Note: the PDK is modified. The flow below ran on ASAP7 with modified .lib files, in which the cells' delays, pin capacitances and power were randomly rescaled. The results are therefore not those of the original ASAP7. The other PDK files (.lef, .gds, wire RC) are unchanged.

===== src/rtl/block_data_memory.sv =====
// rtl/block_data_memory.sv - block-addressed main memory responder with programmable access latency
// Optional MEM_ACCESS_COUNT_EN adds saturating read/write commit counters.
module block_data_memory #(
  parameter int ADDR_WIDTH = 6,
  parameter int DATA_WIDTH = 32,
  parameter int LATENCY    = 5
) (
  input  logic                  clock,
  input  logic                  reset,
  input  logic                  mem_read,
  input  logic                  mem_write,
  input  logic [ADDR_WIDTH-1:0] mem_address,
  input  logic [DATA_WIDTH-1:0] mem_writedata,
  output logic [DATA_WIDTH-1:0] mem_readdata,
  output logic                  mem_busywait
`ifdef MEM_ACCESS_COUNT_EN
  ,
  output logic [15:0]           read_count,
  output logic [15:0]           write_count
`endif
);

  typedef enum logic [1:0] {IDLE, BUSY, DONE} state_t;

  localparam logic [3:0] COUNT_LOAD = 4'(LATENCY - 1);

  state_t                  r_state;
  state_t                  w_state_next;
  logic [3:0]              r_count;
  logic [ADDR_WIDTH-1:0]   r_addr;
  logic [DATA_WIDTH-1:0]   r_data;
  logic                    r_op_write;
  logic [DATA_WIDTH-1:0]   r_readdata;
  logic [DATA_WIDTH-1:0]   r_mem [2**ADDR_WIDTH];
  logic                    w_request;
  logic                    w_accept;
  logic                    w_commit;
  logic                    w_busywait;

  assign w_request = mem_read | mem_write;
  assign w_accept  = (r_state == IDLE) && w_request;
  assign w_commit  = (r_state == BUSY) && (r_count == 4'd0);

  always_ff @(posedge clock) begin
    if (reset) r_state <= IDLE;
    else       r_state <= w_state_next;
  end

  // Busywait rises combinationally on a new request so the requester never sees a stale low.
  always_comb begin
    w_state_next = r_state;
    w_busywait   = 1'b0;
    case (r_state)
      IDLE: begin
        if (w_request) begin
          w_busywait   = 1'b1;
          w_state_next = BUSY;
        end
      end
      BUSY: begin
        w_busywait = 1'b1;
        if (r_count == 4'd0) w_state_next = DONE;
      end
      DONE:    w_state_next = IDLE;
      default: w_state_next = IDLE;
    endcase
    if (reset) w_busywait = 1'b0;
  end

  assign mem_busywait = w_busywait;

  // A simultaneous read+write is taken as a write; the read is dropped.
  always_ff @(posedge clock) begin
    if (reset) begin
      r_count    <= 4'd0;
      r_readdata <= '0;
    end else begin
      if (w_accept) begin
        r_addr     <= mem_address;
        r_data     <= mem_writedata;
        r_op_write <= mem_write;
        r_count    <= COUNT_LOAD;
      end else if (r_state == BUSY && r_count != 4'd0) begin
        r_count <= r_count - 4'd1;
      end
      if (w_commit && !r_op_write) r_readdata <= r_mem[r_addr];
    end
  end

  always_ff @(posedge clock) begin
    if (!reset && w_commit && r_op_write) r_mem[r_addr] <= r_data;
  end

  assign mem_readdata = r_readdata;

`ifdef MEM_ACCESS_COUNT_EN
  logic [15:0] r_read_count;
  logic [15:0] r_write_count;

  always_ff @(posedge clock) begin
    if (reset) begin
      r_read_count  <= 16'd0;
      r_write_count <= 16'd0;
    end else if (w_commit) begin
      if (r_op_write) begin
        if (r_write_count != 16'hFFFF) r_write_count <= r_write_count + 16'd1;
      end else begin
        if (r_read_count != 16'hFFFF) r_read_count <= r_read_count + 16'd1;
      end
    end
  end

  assign read_count  = r_read_count;
  assign write_count = r_write_count;
`endif

endmodule


===== config.mk =====
export PLATFORM = asap7
export DESIGN_NAME = block_data_memory
export DESIGN_NICKNAME = d
export VERILOG_FILES = /design/src/rtl/block_data_memory.sv
export SDC_FILE = /design/constraint.sdc
export NUM_CORES = 2
export LEC_CHECK = 0
export BUFFER_PORTS_ARGS = -buffer_cell BUFx4_ASAP7_75t_R
export CAP_MARGIN = 20
export CORE_AREA = 2.5 2.5 54.5 54.7
export CORNER = TC
export CTS_BUF_LIST = BUFx4_ASAP7_75t_R
export DETAILED_ROUTE_END_ITERATION = 8
export DIE_AREA = 0 0 57 57.2
export PLACE_DENSITY_LB_ADDON = 0.25
export SLEW_MARGIN = 20
export SYNTH_ARGS = -nofsm -noshare
export SYNTH_HDL_FRONTEND = slang
export SYNTH_SLANG_ARGS = --single-unit
export TC_NLDM_LIB_FILES = /design/modified/asap7sc7p5t_AO_RVT_TT_nldm_211120.lib /design/modified/asap7sc7p5t_INVBUF_RVT_TT_nldm_220122.lib /design/modified/asap7sc7p5t_OA_RVT_TT_nldm_211120.lib /design/modified/asap7sc7p5t_SIMPLE_RVT_TT_nldm_211120.lib /design/modified/asap7sc7p5t_SEQ_RVT_TT_nldm_220123.lib

===== constraint.sdc =====
# times in ps, capacitances in fF
create_clock -name clock -period 270 [get_ports clock]
set_clock_uncertainty 15 [all_clocks]
set_input_delay 54 -clock clock [delete_from_list [all_inputs] [get_ports clock]]
set_output_delay 54 -clock clock [all_outputs]
set_load 2 [all_outputs]

===== asap7_excerpts/config.mk =====
# From asap7/config.mk (excerpt)
# A value set with ?= is a default, which the design's own settings replace.
export DONT_USE_CELLS          = *x1p*_ASAP7* *xp*_ASAP7*
export DONT_USE_CELLS          += SDF* ICG*
export IO_PLACER_H             ?= M4
export IO_PLACER_V             ?= M5
export MIN_ROUTING_LAYER       ?= M2
export MIN_CLK_ROUTING_LAYER   ?= M4
export MAX_ROUTING_LAYER       ?= M7

===== asap7_excerpts/tech.lef =====
# From asap7/lef/asap7_tech_1x_201209.lef (excerpt)
LAYER M2
  TYPE ROUTING ;
  DIRECTION HORIZONTAL ;
  WIDTH 0.018 ;
  PITCH 0.045 0.036 ;
END M2
LAYER M3
  TYPE ROUTING ;
  DIRECTION VERTICAL ;
  PITCH 0.036 ;
  WIDTH 0.018 ;
END M3
LAYER M4
  TYPE ROUTING ;
  DIRECTION HORIZONTAL ;
  PITCH 0.048 ;
  WIDTH 0.024 ;
END M4
LAYER M5
  TYPE ROUTING ;
  DIRECTION VERTICAL ;
  PITCH 0.048 ;
  WIDTH 0.024 ;
END M5
LAYER M6
  TYPE ROUTING ;
  DIRECTION HORIZONTAL ;
  PITCH 0.064 ;
  WIDTH 0.032 ;
END M6
LAYER M7
  TYPE ROUTING ;
  DIRECTION VERTICAL ;
  PITCH 0.064 ;
  WIDTH 0.032 ;
  TYPE ROUTING ;
  DIRECTION VERTICAL ;
END M7
# From asap7/lef/asap7sc7p5t_28_R_1x_220121a.lef (excerpt)
SITE asap7sc7p5t
  CLASS CORE ;
  SIZE 0.054 BY 0.270 ;
END asap7sc7p5t

===== asap7_excerpts/setRC.tcl =====
# From asap7/setRC.tcl (excerpt)
# kohm/um and fF/um, for estimates until the routed wires are extracted.
set_layer_rc -layer M2 -resistance 4.62311E-02 -capacitance 1.84542E-01
set_layer_rc -layer M3 -resistance 3.63251E-02 -capacitance 1.53955E-01
set_layer_rc -layer M4 -resistance 2.03083E-02 -capacitance 1.89434E-01
set_layer_rc -layer M5 -resistance 1.93005E-02 -capacitance 1.71593E-01
set_layer_rc -layer M6 -resistance 1.18619E-02 -capacitance 1.76146E-01
set_layer_rc -layer M7 -resistance 1.25311E-02 -capacitance 1.47030E-01
set_wire_rc -signal -resistance 3.23151E-02 -capacitance 1.73323E-01
set_wire_rc -clock -resistance 5.13971E-02 -capacitance 1.44549E-01

===== asap7_excerpts/modified/cells.lib =====
/* modified .lib: these are not the original PDK's values */
/* Excerpt of the modified library that the flow read. Cells: for some kinds of gate, the type with
   the most instances after synthesis. Some cells of the worst setup path after layout are included.
   Delay tables are given for some arcs of that path, cut to the rows and columns near its slews and
   loads. Where several tables fit an arc's edges, the slowest sets its delay; tables that set no
   delay on this path are left out. Further tables are examples, with their first few index points
   only. All files have the units and conditions of the first. Everything else is left out. */
/* /design/modified/asap7sc7p5t_AO_RVT_TT_nldm_211120.lib (modified) */
library (asap7sc7p5t_AO_RVT_TT_nldm_211120) {
  delay_model : table_lookup;
  capacitive_load_unit (1,ff);
  leakage_power_unit : "1pW";
  time_unit : "1ps";
  voltage_unit : "1V";
  nom_voltage : 0.7;
  lu_table_template (delay_template_7x7_x1) {
    variable_1 : input_net_transition;
    variable_2 : total_output_net_capacitance;
  }
  power_lut_template (power_template_7x7_x1) {
    variable_1 : input_transition_time;
    variable_2 : total_output_net_capacitance;
  }
  cell (AO32x1_ASAP7_75t_R) {
    area : 0.11664;
    pin (Y) {
      direction : output;
      function : "(A1 * A2 * A3) + (B1 * B2)";
      max_capacitance : 46.08;
      timing () {
        related_pin : "B1";
        timing_sense : positive_unate;
        timing_type : combinational;
        when : "(A1 * A2 * !A3 * B2)";
        cell_fall (delay_template_7x7_x1) {
          index_1 ("5, 10, 20");
          index_2 ("0.72, 1.44, 2.88");
          values ( \
            "23.6326, 26.503, 31.3086", \
            "24.8191, 27.7828, 32.5057", \
            "27.2689, 30.1564, 34.9638" \
          );
        }
      }
    }
    pin (A1) {
      direction : input;
      capacitance : 0.537567;
      rise_capacitance : 0.533407;
      fall_capacitance : 0.537567;
    }
    pin (A2) {
      direction : input;
      capacitance : 0.446053;
      rise_capacitance : 0.446053;
      fall_capacitance : 0.442105;
    }
    pin (A3) {
      direction : input;
      capacitance : 0.4979;
      rise_capacitance : 0.4979;
      fall_capacitance : 0.493325;
    }
    pin (B1) {
      direction : input;
      capacitance : 0.474065;
      rise_capacitance : 0.474065;
      fall_capacitance : 0.47405;
    }
    pin (B2) {
      direction : input;
      capacitance : 0.429212;
      rise_capacitance : 0.429212;
      fall_capacitance : 0.423157;
    }
  }
  cell (AOI21x1_ASAP7_75t_R) {
    area : 0.11664;
    leakage_power () {
      value : 96.4888;
    }
    pin (Y) {
      direction : output;
      function : "(!A1 * !B) + (!A2 * !B)";
      max_capacitance : 23.04;
      internal_power () {
        related_pin : "B";
        when : "(!A1 * !A2)";
        rise_power (power_template_7x7_x1) {
          index_1 ("5, 10, 20");
          index_2 ("0.36, 0.72, 1.44");
          values ( \
            "0.372876, 0.378678, 0.385757", \
            "0.364431, 0.371647, 0.378175", \
            "0.364046, 0.363956, 0.366221" \
          );
        }
      }
    }
    pin (A1) {
      direction : input;
      capacitance : 1.1904;
      rise_capacitance : 1.17575;
      fall_capacitance : 1.1904;
    }
    pin (A2) {
      direction : input;
      capacitance : 1.03072;
      rise_capacitance : 1.03072;
      fall_capacitance : 1.02984;
    }
    pin (B) {
      direction : input;
      capacitance : 1.21378;
      rise_capacitance : 1.21378;
      fall_capacitance : 1.21167;
    }
  }
}
/* /design/modified/asap7sc7p5t_INVBUF_RVT_TT_nldm_220122.lib (modified) */
library (asap7sc7p5t_INVBUF_RVT_TT_nldm_211120) {
  lu_table_template (delay_template_7x7_x1) {
    variable_1 : input_net_transition;
    variable_2 : total_output_net_capacitance;
  }
  cell (BUFx2_ASAP7_75t_R) {
    area : 0.0729;
    leakage_power () {
      value : 145.976;
    }
    pin (Y) {
      direction : output;
      function : "A";
      max_capacitance : 92.16;
    }
    pin (A) {
      direction : input;
      capacitance : 0.534279;
      rise_capacitance : 0.534279;
      fall_capacitance : 0.53423;
    }
  }
  cell (BUFx3_ASAP7_75t_R) {
    area : 0.08748;
    pin (Y) {
      direction : output;
      function : "A";
      max_capacitance : 92.16;
      timing () {
        related_pin : "A";
        timing_sense : positive_unate;
        timing_type : combinational;
        cell_rise (delay_template_7x7_x1) {
          index_1 ("5, 10, 20");
          index_2 ("1.44, 2.88, 5.76");
          values ( \
            "13.1889, 15.259, 18.8893", \
            "14.7129, 16.7727, 20.4007", \
            "17.5434, 19.5827, 23.1865" \
          );
        }
      }
    }
    pin (A) {
      direction : input;
      capacitance : 0.62959;
      rise_capacitance : 0.62959;
      fall_capacitance : 0.629566;
    }
  }
  cell (INVx1_ASAP7_75t_R) {
    area : 0.04374;
    leakage_power () {
      value : 28.1373;
    }
    pin (Y) {
      direction : output;
      function : "!A";
      max_capacitance : 46.08;
    }
    pin (A) {
      direction : input;
      capacitance : 0.68812;
      rise_capacitance : 0.68812;
      fall_capacitance : 0.687808;
    }
  }
  cell (INVx8_ASAP7_75t_R) {
    area : 0.1458;
    pin (Y) {
      direction : output;
      function : "!A";
      max_capacitance : 368.64;
      timing () {
        related_pin : "A";
        timing_sense : negative_unate;
        timing_type : combinational;
        cell_rise (delay_template_7x7_x1) {
          index_1 ("10, 20");
          index_2 ("11.52, 23.04");
          values ( \
            "8.25993, 12.4455", \
            "10.8198, 15.1459" \
          );
        }
      }
    }
    pin (A) {
      direction : input;
      capacitance : 5.11773;
      rise_capacitance : 5.11773;
      fall_capacitance : 5.11474;
    }
  }
}
/* /design/modified/asap7sc7p5t_OA_RVT_TT_nldm_211120.lib (modified) */
library (asap7sc7p5t_OA_RVT_TT_nldm_211120) {
  lu_table_template (delay_template_7x7_x1) {
    variable_1 : input_net_transition;
    variable_2 : total_output_net_capacitance;
  }
  cell (OA211x2_ASAP7_75t_R) {
    area : 0.11664;
    leakage_power () {
      value : 144.186;
    }
    pin (Y) {
      direction : output;
      function : "(A1 * B * C) + (A2 * B * C)";
      max_capacitance : 92.16;
    }
    pin (A1) {
      direction : input;
      capacitance : 0.492973;
      rise_capacitance : 0.487954;
      fall_capacitance : 0.492973;
    }
    pin (A2) {
      direction : input;
      capacitance : 0.522077;
      rise_capacitance : 0.521818;
      fall_capacitance : 0.522077;
    }
    pin (B) {
      direction : input;
      capacitance : 0.39775;
      rise_capacitance : 0.39775;
      fall_capacitance : 0.391424;
    }
    pin (C) {
      direction : input;
      capacitance : 0.408499;
      rise_capacitance : 0.408499;
      fall_capacitance : 0.399815;
    }
  }
  cell (OA31x2_ASAP7_75t_R) {
    area : 0.2187;
    pin (Y) {
      direction : output;
      function : "(A1 * B1) + (A2 * B1) + (A3 * B1)";
      max_capacitance : 92.16;
      timing () {
        related_pin : "A2";
        timing_sense : positive_unate;
        timing_type : combinational;
        cell_fall (delay_template_7x7_x1) {
          index_1 ("20, 40, 80");
          index_2 ("1.44, 2.88");
          values ( \
            "22.3435, 25.2036", \
            "25.8132, 28.7022", \
            "30.7725, 33.818" \
          );
        }
      }
    }
    pin (A1) {
      direction : input;
      capacitance : 0.890574;
      rise_capacitance : 0.874219;
      fall_capacitance : 0.890574;
    }
    pin (A2) {
      direction : input;
      capacitance : 0.89518;
      rise_capacitance : 0.880463;
      fall_capacitance : 0.89518;
    }
    pin (A3) {
      direction : input;
      capacitance : 1.07428;
      rise_capacitance : 1.07428;
      fall_capacitance : 1.07279;
    }
    pin (B1) {
      direction : input;
      capacitance : 0.506818;
      rise_capacitance : 0.506818;
      fall_capacitance : 0.498989;
    }
  }
}
/* /design/modified/asap7sc7p5t_SIMPLE_RVT_TT_nldm_211120.lib (modified) */
library (asap7sc7p5t_SIMPLE_RVT_TT_nldm_211120) {
  lu_table_template (delay_template_7x7_x1) {
    variable_1 : input_net_transition;
    variable_2 : total_output_net_capacitance;
  }
  power_lut_template (power_template_7x7_x1) {
    variable_1 : input_transition_time;
    variable_2 : total_output_net_capacitance;
  }
  cell (AND3x1_ASAP7_75t_R) {
    area : 0.08748;
    leakage_power () {
      value : 97.7372;
    }
    pin (Y) {
      direction : output;
      function : "(A * B * C)";
      max_capacitance : 46.08;
      timing () {
        related_pin : "A";
        timing_sense : positive_unate;
        timing_type : combinational;
        cell_rise (delay_template_7x7_x1) {
          index_1 ("5, 10, 20");
          index_2 ("0.72, 1.44, 2.88");
          values ( \
            "21.2461, 24.915, 31.1896", \
            "22.503, 26.2178, 32.4203", \
            "25.2831, 28.8912, 35.1547" \
          );
        }
      }
    }
    pin (A) {
      direction : input;
      capacitance : 0.790272;
      rise_capacitance : 0.789397;
      fall_capacitance : 0.790272;
    }
    pin (B) {
      direction : input;
      capacitance : 0.74104;
      rise_capacitance : 0.74104;
      fall_capacitance : 0.725075;
    }
    pin (C) {
      direction : input;
      capacitance : 0.740069;
      rise_capacitance : 0.740069;
      fall_capacitance : 0.722631;
    }
  }
  cell (NAND2x1_ASAP7_75t_R) {
    area : 0.08748;
    leakage_power () {
      value : 71.1637;
    }
    pin (Y) {
      direction : output;
      function : "(!A) + (!B)";
      max_capacitance : 46.08;
      timing () {
        related_pin : "A";
        timing_sense : negative_unate;
        timing_type : combinational;
        cell_rise (delay_template_7x7_x1) {
          index_1 ("5, 10");
          index_2 ("0.72, 1.44, 2.88");
          values ( \
            "5.81118, 7.47113, 10.7088", \
            "6.7718, 8.48624, 11.7131" \
          );
        }
      }
      internal_power () {
        related_pin : "B";
        rise_power (power_template_7x7_x1) {
          index_1 ("5, 10");
          index_2 ("0.72, 1.44, 2.88");
          values ( \
            "0.197773, 0.20564, 0.212012", \
            "0.189992, 0.196156, 0.203286" \
          );
        }
      }
    }
    pin (A) {
      direction : input;
      capacitance : 1.47537;
      rise_capacitance : 1.47537;
      fall_capacitance : 1.42142;
    }
    pin (B) {
      direction : input;
      capacitance : 1.47559;
      rise_capacitance : 1.47338;
      fall_capacitance : 1.47559;
    }
  }
  cell (NOR2x1_ASAP7_75t_R) {
    area : 0.08748;
    leakage_power () {
      value : 45.9552;
    }
    pin (Y) {
      direction : output;
      function : "(!A * !B)";
      max_capacitance : 46.08;
      timing () {
        related_pin : "A";
        timing_sense : negative_unate;
        timing_type : combinational;
        cell_rise (delay_template_7x7_x1) {
          index_1 ("5, 10, 20");
          index_2 ("0.72, 1.44");
          values ( \
            "6.07748, 7.91469", \
            "7.06208, 8.91379", \
            "8.62534, 10.6858" \
          );
        }
      }
    }
    pin (A) {
      direction : input;
      capacitance : 1.07146;
      rise_capacitance : 1.03121;
      fall_capacitance : 1.07146;
    }
    pin (B) {
      direction : input;
      capacitance : 1.08838;
      rise_capacitance : 1.08838;
      fall_capacitance : 1.08574;
    }
  }
  cell (OR3x1_ASAP7_75t_R) {
    area : 0.08748;
    leakage_power () {
      value : 110.641;
    }
    pin (Y) {
      direction : output;
      function : "(A) + (B) + (C)";
      max_capacitance : 46.08;
    }
    pin (A) {
      direction : input;
      capacitance : 0.828113;
      rise_capacitance : 0.828113;
      fall_capacitance : 0.825177;
    }
    pin (B) {
      direction : input;
      capacitance : 0.774287;
      rise_capacitance : 0.75844;
      fall_capacitance : 0.774287;
    }
    pin (C) {
      direction : input;
      capacitance : 0.774687;
      rise_capacitance : 0.757362;
      fall_capacitance : 0.774687;
    }
  }
  cell (OR5x1_ASAP7_75t_R) {
    area : 0.11664;
    pin (Y) {
      direction : output;
      function : "(A) + (B) + (C) + (D) + (E)";
      max_capacitance : 46.08;
      timing () {
        related_pin : "B";
        timing_sense : positive_unate;
        timing_type : combinational;
        cell_fall (delay_template_7x7_x1) {
          index_1 ("20, 40");
          index_2 ("2.88, 5.76, 11.52");
          values ( \
            "34.263, 41.6235, 54.3537", \
            "36.9412, 44.2983, 57.0422" \
          );
        }
      }
    }
    pin (A) {
      direction : input;
      capacitance : 0.723325;
      rise_capacitance : 0.723325;
      fall_capacitance : 0.721416;
    }
    pin (B) {
      direction : input;
      capacitance : 0.657534;
      rise_capacitance : 0.641418;
      fall_capacitance : 0.657534;
    }
    pin (C) {
      direction : input;
      capacitance : 0.655208;
      rise_capacitance : 0.638631;
      fall_capacitance : 0.655208;
    }
    pin (D) {
      direction : input;
      capacitance : 0.65609;
      rise_capacitance : 0.639857;
      fall_capacitance : 0.65609;
    }
    pin (E) {
      direction : input;
      capacitance : 0.708322;
      rise_capacitance : 0.690913;
      fall_capacitance : 0.708322;
    }
  }
  cell (XNOR2x2_ASAP7_75t_R) {
    area : 0.16038;
    leakage_power () {
      value : 167.941;
    }
    pin (Y) {
      direction : output;
      function : "(A * B) + (!A * !B)";
      max_capacitance : 92.16;
      timing () {
        related_pin : "A";
        timing_sense : positive_unate;
        timing_type : combinational;
        when : "B";
        cell_rise (delay_template_7x7_x1) {
          index_1 ("5, 10, 20");
          index_2 ("1.44, 2.88");
          values ( \
            "15.8643, 18.5416", \
            "16.7008, 19.3777", \
            "18.3294, 20.9975" \
          );
        }
      }
    }
    pin (A) {
      direction : input;
      capacitance : 1.05047;
      rise_capacitance : 1.04586;
      fall_capacitance : 1.05047;
    }
    pin (B) {
      direction : input;
      capacitance : 1.01558;
      rise_capacitance : 1.01558;
      fall_capacitance : 0.902632;
    }
  }
}
/* /design/modified/asap7sc7p5t_SEQ_RVT_TT_nldm_220123.lib (modified) */
library (asap7sc7p5t_SEQ_RVT_TT_nldm_220123) {
  lu_table_template (delay_template_7x7) {
    variable_1 : input_net_transition;
    variable_2 : total_output_net_capacitance;
  }
  power_lut_template (passive_power_template_7x1) {
    variable_1 : input_transition_time;
  }
  cell (DFFHQNx1_ASAP7_75t_R) {
    area : 0.2916;
    leakage_power () {
      value : 213.655;
    }
    pin (QN) {
      direction : output;
      function : "IQN";
      max_capacitance : 46.08;
    }
    pin (CLK) {
      direction : input;
      capacitance : 0.564936;
      rise_capacitance : 0.564616;
      fall_capacitance : 0.564936;
      internal_power () {
        when : "(!D * !QN)";
        fall_power (passive_power_template_7x1) {
          index_1 ("5, 10, 20");
          values ( \
            "0.837802, 0.832791, 0.824179" \
          );
        }
      }
    }
    pin (D) {
      direction : input;
      capacitance : 0.664998;
      rise_capacitance : 0.664998;
      fall_capacitance : 0.66129;
    }
    ff (IQN,IQNN) {
      clocked_on : "CLK";
      next_state : "!D";
    }
  }
  cell (DFFHQNx3_ASAP7_75t_R) {
    area : 0.32076;
    pin (QN) {
      direction : output;
      function : "IQN";
      max_capacitance : 92.16;
      timing () {
        related_pin : "CLK";
        timing_sense : non_unate;
        timing_type : rising_edge;
        cell_fall (delay_template_7x7) {
          index_1 ("10, 20, 40");
          index_2 ("2.88, 5.76, 11.52");
          values ( \
            "45.5606, 50.5256, 58.0135", \
            "47.6575, 52.622, 60.1104", \
            "51.2433, 56.2072, 63.6924" \
          );
        }
      }
    }
    pin (CLK) {
      direction : input;
      capacitance : 0.565562;
      rise_capacitance : 0.565562;
      fall_capacitance : 0.56524;
    }
    pin (D) {
      direction : input;
      capacitance : 0.664829;
      rise_capacitance : 0.664829;
      fall_capacitance : 0.661609;
    }
    ff (IQN,IQNN) {
      clocked_on : "CLK";
      next_state : "!D";
    }
  }
}

The following results are with the modified .lib, not the original.
# [After elaboration in Yosys (flattened, before gate mapping)]
# Memories as Yosys holds them, arrays and structs flattened. A register that Yosys moved wholly into a read port is not among the register bits.
# Cells that the tools add are included.
[totals] register_bits=45 mem_bits_rw=2048 in_bits=42 out_inout_bits=33 mem_count=1
[op_classes] n_addsub=1 eq_ne=3 mux=10 n_bitwise=2 reduce_logical=15
[memory_table] memory="r_mem" words=64 word_bits=32 read_ports=1 rd_ports_with_merged_regs=1 write_ports=1 line_no="34" text="logic [DATA_WIDTH-1:0] r_mem [2**ADDR_WIDTH];"
[ops] op="1-bit logical AND" count=6
[ops] op="3-bit two-way mux" count=2
[ops] op="4-bit logical NOT" count=1
[ops] op="1-bit two-way mux" count=4
[ops] op="2-bit two-way mux" count=2
[ops] op="2-bit inequality test (second input constant)" count=2
[ops] op="2-bit case mux with 2 select lines" count=1
[ops] op="2-bit AND reduction" count=2
[ops] op="4-bit nonzero test" count=1
[ops] op="4-bit by 1-bit subtractor with 4-bit output (second input constant)" count=1
[ops] op="2-bit by 1-bit equality test with 1-bit output (second input constant)" count=1
[ops] op="1-bit logical NOT" count=2
[ops] op="2-bit logical NOT" count=1
[ops] op="1-bit case mux with 2 select lines" count=1
[ops] op="2-bit nonzero test" count=1
[ops] op="2-bit OR reduction" count=1
[ops] op="1-bit NOT" count=1
[ops] op="1-bit bitwise OR" count=1

# [Longest topological paths before layout]
[logic_depth] depth_word=6 depth_mapped=10

# [Worst setup path before layout]
# No wires, ideal clock.
[synth_path] kind="input to register" startpoint="in reset" endpoint="mem r_mem[28][27]" arrival_time_ps=252.8 required_time_ps=245.4 path_slack_ps=-7.4 path_stages=9 cell_sequence="BUFx2 -> NOR2x1 -> AND4x1 -> BUFx6f -> BUFx12f -> AND3x1 -> BUFx6f -> BUFx6f -> OA21x2"
[synth_between] elab_chain_cells=5
[synth_rtl] item="from (decl)" line_no="9" text="input logic reset,"
[synth_rtl] item="1-bit logical NOT" line_no="91" text="if (!reset && w_commit && r_op_write) r_mem[r_addr] <= r_data;"
[synth_rtl] item="1-bit logical AND (2 in a row)" line_no="91"
[synth_rtl] item="1-bit two-way mux" line_no="91"
[synth_rtl] item="1-bit two-way mux (implied by the code)" line_no="91"
[synth_rtl] item="to (decl)" line_no="34"
# No other way between the ends.

# [Use of the excerpt's cells after synthesis]
[synth_cells_by_type] lib_cell="DFFHQNx1" count=2125 area_um2=619.650
[synth_cells_by_type] lib_cell="AOI21x1" count=1981 area_um2=231.064
[synth_cells_by_type] lib_cell="NAND2x1" count=1676 area_um2=146.616
[synth_cells_by_type] lib_cell="AND3x1" count=1070 area_um2=93.604
[synth_cells_by_type] lib_cell="BUFx2" count=760 area_um2=55.404
[synth_cells_by_type] lib_cell="INVx1" count=500 area_um2=21.870
[synth_cells_by_type] lib_cell="OA211x2" count=458 area_um2=53.421
[synth_cells_by_type] lib_cell="BUFx3" count=152 area_um2=13.297
[synth_cells_by_type] lib_cell="OR3x1" count=100 area_um2=8.748
[synth_cells_by_type] lib_cell="AO32x1" count=63 area_um2=7.348
[synth_cells_by_type] lib_cell="NOR2x1" count=45 area_um2=3.937
[synth_cells_by_type] lib_cell="OA31x2" count=32 area_um2=6.998
[synth_cells_by_type] lib_cell="OR5x1" count=31 area_um2=3.616
[synth_cells_by_type] lib_cell="XNOR2x2" count=1 area_um2=0.160
[synth_cells_by_type] lib_cell="types not in the excerpt (19)" count=1916 area_um2=211.366
[synth_cells_by_type] lib_cell="all cells" count=10910 area_um2=1477.100

# [Worst setup path after layout, arc by arc]
# With extracted wires. A load is pins plus wire; the timer also models wire resistance, so a delay can differ from the table's value at that load.
[layout_launch] kind="register to register" launch_clk_at_ps=141.0
[layout_arcs] lib_cell="DFFHQNx3" pins="CLK->QN" edges="rise->fall" input_wire_delay_ps=0.0 in_slew_ps=16.7 fanout=4 load_fF=7.98 cell_delay_ps=53.8 t_out_ps=194.8
[layout_arcs] lib_cell="BUFx12f" pins="A->Y" edges="fall->fall" input_wire_delay_ps=2.8 in_slew_ps=31.9 fanout=2 load_fF=8.80 cell_delay_ps=22.0 t_out_ps=219.6
[layout_arcs] lib_cell="INVx8" pins="A->Y" edges="fall->rise" input_wire_delay_ps=1.9 in_slew_ps=12.0 fanout=6 load_fF=14.67 cell_delay_ps=7.8 t_out_ps=229.3
[layout_arcs] lib_cell="BUFx12f" pins="A->Y" edges="rise->rise" input_wire_delay_ps=6.0 in_slew_ps=23.6 fanout=2 load_fF=3.87 cell_delay_ps=17.3 t_out_ps=252.5
[layout_arcs] lib_cell="BUFx12f" pins="A->Y" edges="rise->rise" input_wire_delay_ps=0.4 in_slew_ps=7.2 fanout=8 load_fF=20.25 cell_delay_ps=14.0 t_out_ps=267.0
[layout_arcs] lib_cell="BUFx12f" pins="A->Y" edges="rise->rise" input_wire_delay_ps=12.9 in_slew_ps=44.0 fanout=6 load_fF=9.44 cell_delay_ps=23.2 t_out_ps=303.1
[layout_arcs] lib_cell="BUFx3" pins="A->Y" edges="rise->rise" input_wire_delay_ps=1.1 in_slew_ps=12.5 fanout=1 load_fF=1.34 cell_delay_ps=15.2 t_out_ps=319.4
[layout_arcs] lib_cell="AOI21x1" pins="A1->Y" edges="rise->fall" input_wire_delay_ps=0.1 in_slew_ps=7.3 fanout=1 load_fF=1.10 cell_delay_ps=8.2 t_out_ps=327.8
[layout_arcs] lib_cell="AO32x1" pins="B1->Y" edges="fall->fall" input_wire_delay_ps=0.2 in_slew_ps=12.0 fanout=1 load_fF=1.97 cell_delay_ps=29.8 t_out_ps=357.8
[layout_arcs] lib_cell="OA21x2" pins="A1->Y" edges="fall->fall" input_wire_delay_ps=0.5 in_slew_ps=17.7 fanout=1 load_fF=6.37 cell_delay_ps=28.7 t_out_ps=387.0
[layout_arcs] lib_cell="OR5x1" pins="B->Y" edges="fall->fall" input_wire_delay_ps=3.4 in_slew_ps=26.6 fanout=1 load_fF=3.16 cell_delay_ps=35.4 t_out_ps=425.8
[layout_arcs] lib_cell="OA31x2" pins="A2->Y" edges="fall->fall" input_wire_delay_ps=1.2 in_slew_ps=22.8 fanout=1 load_fF=0.85 cell_delay_ps=21.6 t_out_ps=448.6
[layout_capture] arrival_time_ps=448.7 required_time_ps=386.1 path_slack_ps=-62.6

The following results are with the modified .lib, not the original.
==> flow_metrics.py <==
metrics = {
    "power_and_ir_drop": {
        "clock_power_share_pct": 24.5,
        "total_power_w": 0.0337,
        "power_frac_seq_pct": 48.6,
        "power.share.combinational_pct": 26.9,
        "power_density_nw_per_um2": 19500,
        "switchingPower_w": 0.00981,
        "power_leakage_nw": 1860,
        "max-vdd-ir-drop_v": 0.00749,
        "p_int_w": 0.0239,
        "p_sw_share_pct": 29.1,
    },
    "drt": {
        "final_antenna_net_count": 0,
        "drc_errors_left": 0,
        "detail_route.vias_per_cell": 8.67,
        "routed_wl_per_cell_um": 3.42,
        "detail_route.first_pass.iterations": 6,
        "routedLengthm2_mm": 14.0,
        "vias": 112240,
        "aggregate_routed_wire_length_mm": 44.3,
        "m4_wirelength_mm": 7.04,
        "dr.first_iter.drc_count": 2363,
        "m3_length_mm": 21.7,
    },
    "floorplanning": {
        "die_width_um": 57,
        "initial_utilization_pct": 54.8,
        "coreArea_um2": 2690,
        "die_height_um": 57.2,
        "total_die_area_um2": 3260,
        "row_count": 192,
        "total_i_o_pin_count": 75,
    },
    "logic_synthesis": {
        "synth_area_um2": 1480,
        "synth_top_flop_cell": "DFFHQNx1_ASAP7_75t_R",
        "synth.yosys.seq_area_share_pct": 42.0,
        "yosys.area.top_type": "DFFHQNx1_ASAP7_75t_R",
        "yosysTopAreaCellShare_pct": 42.0,
        "synth_area_leaders": "DFFHQNx1_ASAP7_75t_R, AOI21x1_ASAP7_75t_R, NAND2x1_ASAP7_75t_R",
        "synth-warning-count": 1,
        "synth_async_sr_flop_share_pct": 0,
        "synthesis.instances": 10910,
        "synth-seq-cells": 2125,
        "synthesis.area_per_instance_um2": 0.135,
        "netlist-cell-type-count": 33,
        "synth_fp_nets": 10952,
    },
    "finish": {
        "fin_nets": 12127,
        "number_of_diodes_added_for_antenna_fixing": 0,
        "most-common-layout-cells": "DFFHQNx1_ASAP7_75t_R, AOI21x1_ASAP7_75t_R, NAND2x1_ASAP7_75t_R",
        "areaGrowthSynthToFinish_pct": 17.2,
        "finish.utilization_pct": 64.3,
        "final_common_cell": "DFFHQNx1_ASAP7_75t_R",
        "share_of_post_route_cells_with_drive_strength_above_1_pct": 38.4,
    },
    "critical_path": {
        "crit_path_required_time_ps": 386,
        "rrSetupSlack_ps": -63,
        "cp-end-kind": "flop",
        "timing.reg2reg.worst_path_depth": 11,
        "worst_setup_path_start_kind": "flop",
        "crit_type": "reg2reg",
        "regToRegStartpoint": "r_addr[0]",
        "path_max_fanout": 8,
        "reg2reg_to": "mem_readdata[5]",
        "cp_data_arrival_time_ps": 449,
        "cp_common_cell": "BUFx12f_ASAP7_75t_R",
        "worst_path_largest_cell_delay_ps": 54,
        "crit_chain": "BUFx12f > INVx8 > BUFx12f > BUFx12f > BUFx12f > BUFx3 > AOI21x1 > AO32x1 > OA21x2 > OR5x1 > OA31x2",
        "crit_slowest_cell": "DFFHQNx3_ASAP7_75t_R",
    },
    "global_routing": {
        "maximum_number_of_pins_on_one_net_before_global_route_repair": 66,
        "grt_use_m4_pct": 5.54,
        "global_route.usage.total_pct": 15.3,
        "busiest_layer": "M2",
        "grt_use_m2_pct": 33.4,
        "grt-ovfl-total": 0,
        "global_route_wire_length_before_repair_mm": 61.7,
        "global_route.usage.m3_pct": 31.5,
        "first_global_vias": 98113,
    },
    "timing": {
        "fin_setup_tns_ps": -80037,
        "fin_hold_ws_ps": 15.1,
        "final_period_minus_worst_setup_slack_ps": 333,
        "slew_headroom_pct": 34.2,
        "setup_repair_after_global_routing_missed_its_margin": "true",
        "setup_ws_ps": -62.6,
        "setup_viol": 2113,
        "finalCritPeriodShare_pct": 123,
        "report.final.slew_viol_count": 0,
        "maxClockFrequency_mhz": 3010,
        "final-hold-violation-count": 0,
        "worst_pin_slew_ps": 210,
    },
    "placed_design": {
        "port_buffers": 74,
        "dp.final_hpwl_mm": 29.3,
        "gp_congestion": 0.624,
    },
    "min_path": {
        "timing.hold.worst.start": "mem_address[1]",
        "whs_path_depth": 8,
        "hold_class": "in2reg",
        "worst_hold_path.endpoint": "r_addr[1]",
    },
    "flow_run": {
        "timing.max_cap.violations": 0,
    },
    "run_status": {
        "failing_checks": "setup timing",
        "outcome": "finished, violations left",
    },
    "cts": {
        "clock_tree.htree_level_count": 5,
        "numCtsBuffers": 403,
        "clock-root-buffer": "BUFx4_ASAP7_75t_R",
        "clock_pin_slew_worst_setup_and_hold_paths_ps": 17,
        "tritoncts": "done",
        "clock_latency_on_the_worst_skew_pair_ps": 143,
        "tritoncts_num_sinks": 2125,
        "ctsLongestPathBuffers": 4,
    },
}
==> synthesized netlist by cell type (152+ instances only) <==
| master | n |
|---|---|
| OA21x2_ASAP7_75t_R | 292 |
| DFFHQNx1_ASAP7_75t_R | 2125 |
| AOI21x1_ASAP7_75t_R | 1981 |
| BUFx6f_ASAP7_75t_R | 162 |
| NAND2x1_ASAP7_75t_R | 1676 |
| AO33x2_ASAP7_75t_R | 221 |
| INVx1_ASAP7_75t_R | 500 |
| BUFx3_ASAP7_75t_R | 152 |
| BUFx2_ASAP7_75t_R | 760 |
| AND3x1_ASAP7_75t_R | 1070 |
| AND2x2_ASAP7_75t_R | 861 |
| OA211x2_ASAP7_75t_R | 458 |
==> sequential cells by signal (all words and copies together), names as in the netlist <==
signal and cells:
r_addr 6, r_state 2, r_mem 2048, mem_readdata 32, r_op_write 1, r_data 32
r_count 4
==> area by class of cell <==
type                            count  area (um^2)
Timing Repair Buffer             1925          259
Clock buffer                      596         60.8
Inverter                          501         22.1
Multi-Input combinational cell   7128          746
Sequential cell                  2125          620
Fill cell                       12394          962
Tap cell                          578         16.9
Clock inverter                     90         5.98
Timing Repair inverter              1        0.102
==> cells by family (layout without fill, tap and decap cells) <==
kind of cell,after synthesis,count (layout),share of synthesized area (%)
AO/OA/AOI/OAI,3150,3150,25.1
XOR/XNOR,1,1,0.0109
flip-flops,2125,2125,42.0
buffers and inverters,1659,3113,8.63
AND/OR/NAND/NOR,3975,3977,24.3
==> worst max-delay path by stage <==
stage	endpoint	slack (ps)	startpoint	cells past startpoint
after floorplan	r_mem[28][27]	-1	r_count[1]	8
after global routing	mem_busywait	-73	r_state[0]	5
after detailed placement	r_mem[38][4]	-50	reset	9
final	mem_readdata[5]	-63	r_addr[0]	11
after global placement	mem_readdata[4]	-49	r_addr[0]	8
after CTS	mem_busywait	-64	r_state[0]	5
==> per-stage QoR <==
stage | cells | setup slack [ps] | instance area, um^2
floorplan | 10910 | -1.20 | 1480
global placement | 11590 | -49.2 | 1540
detailed placement | 11590 | -50.1 | 1540
CTS | 12772 | -63.7 | 1690
global route | 12944 | -73.2 | 1730
finish | 12944 | -62.6 | 1730
==> power by group through the flow <==
stage | Combinational (W) | Sequential [W] | Clock [W]
2_1_floorplan | 0.00598 | 0.0165 | 0
3_3_place_gp | 0.00770 | 0.0168 | 0
3_5_place_dp | 0.00774 | 0.0168 | 0
4_1_cts | 0.00858 | 0.0164 | 0.00819
5_1_grt | 0.00923 | 0.0164 | 0.00856
6_report | 0.00907 | 0.0164 | 0.00826
==> metal layers <==
layer | up-vias | share of wire (%)
M7 | - | 0.016
M6 | 2 | 0.036
M5 | 15 | 3.7
M4 | 1127 | 16
M3 | 9352 | 49
M2 | 62144 | 31
M1 | 39600 | -
==> critical path, delay by kind of cell (launching register included) <==
kind,cells,cell delay [ps]
AO/OA/AOI/OAI,4,88
buffers and inverters,6,100
flip-flops,1,54
AND/OR/NAND/NOR,1,35
==> what timing repair did <==
action	4_1_cts	5_1_grt
resized for setup	762	412
setup buffers	122	143
hold buffers	288	0
endpoints found under the setup margin	2112	2113
hold endpoints to repair	54	0
gates cloned	92	61
pin swaps	159	156
(Power assumes the default switching activity.)
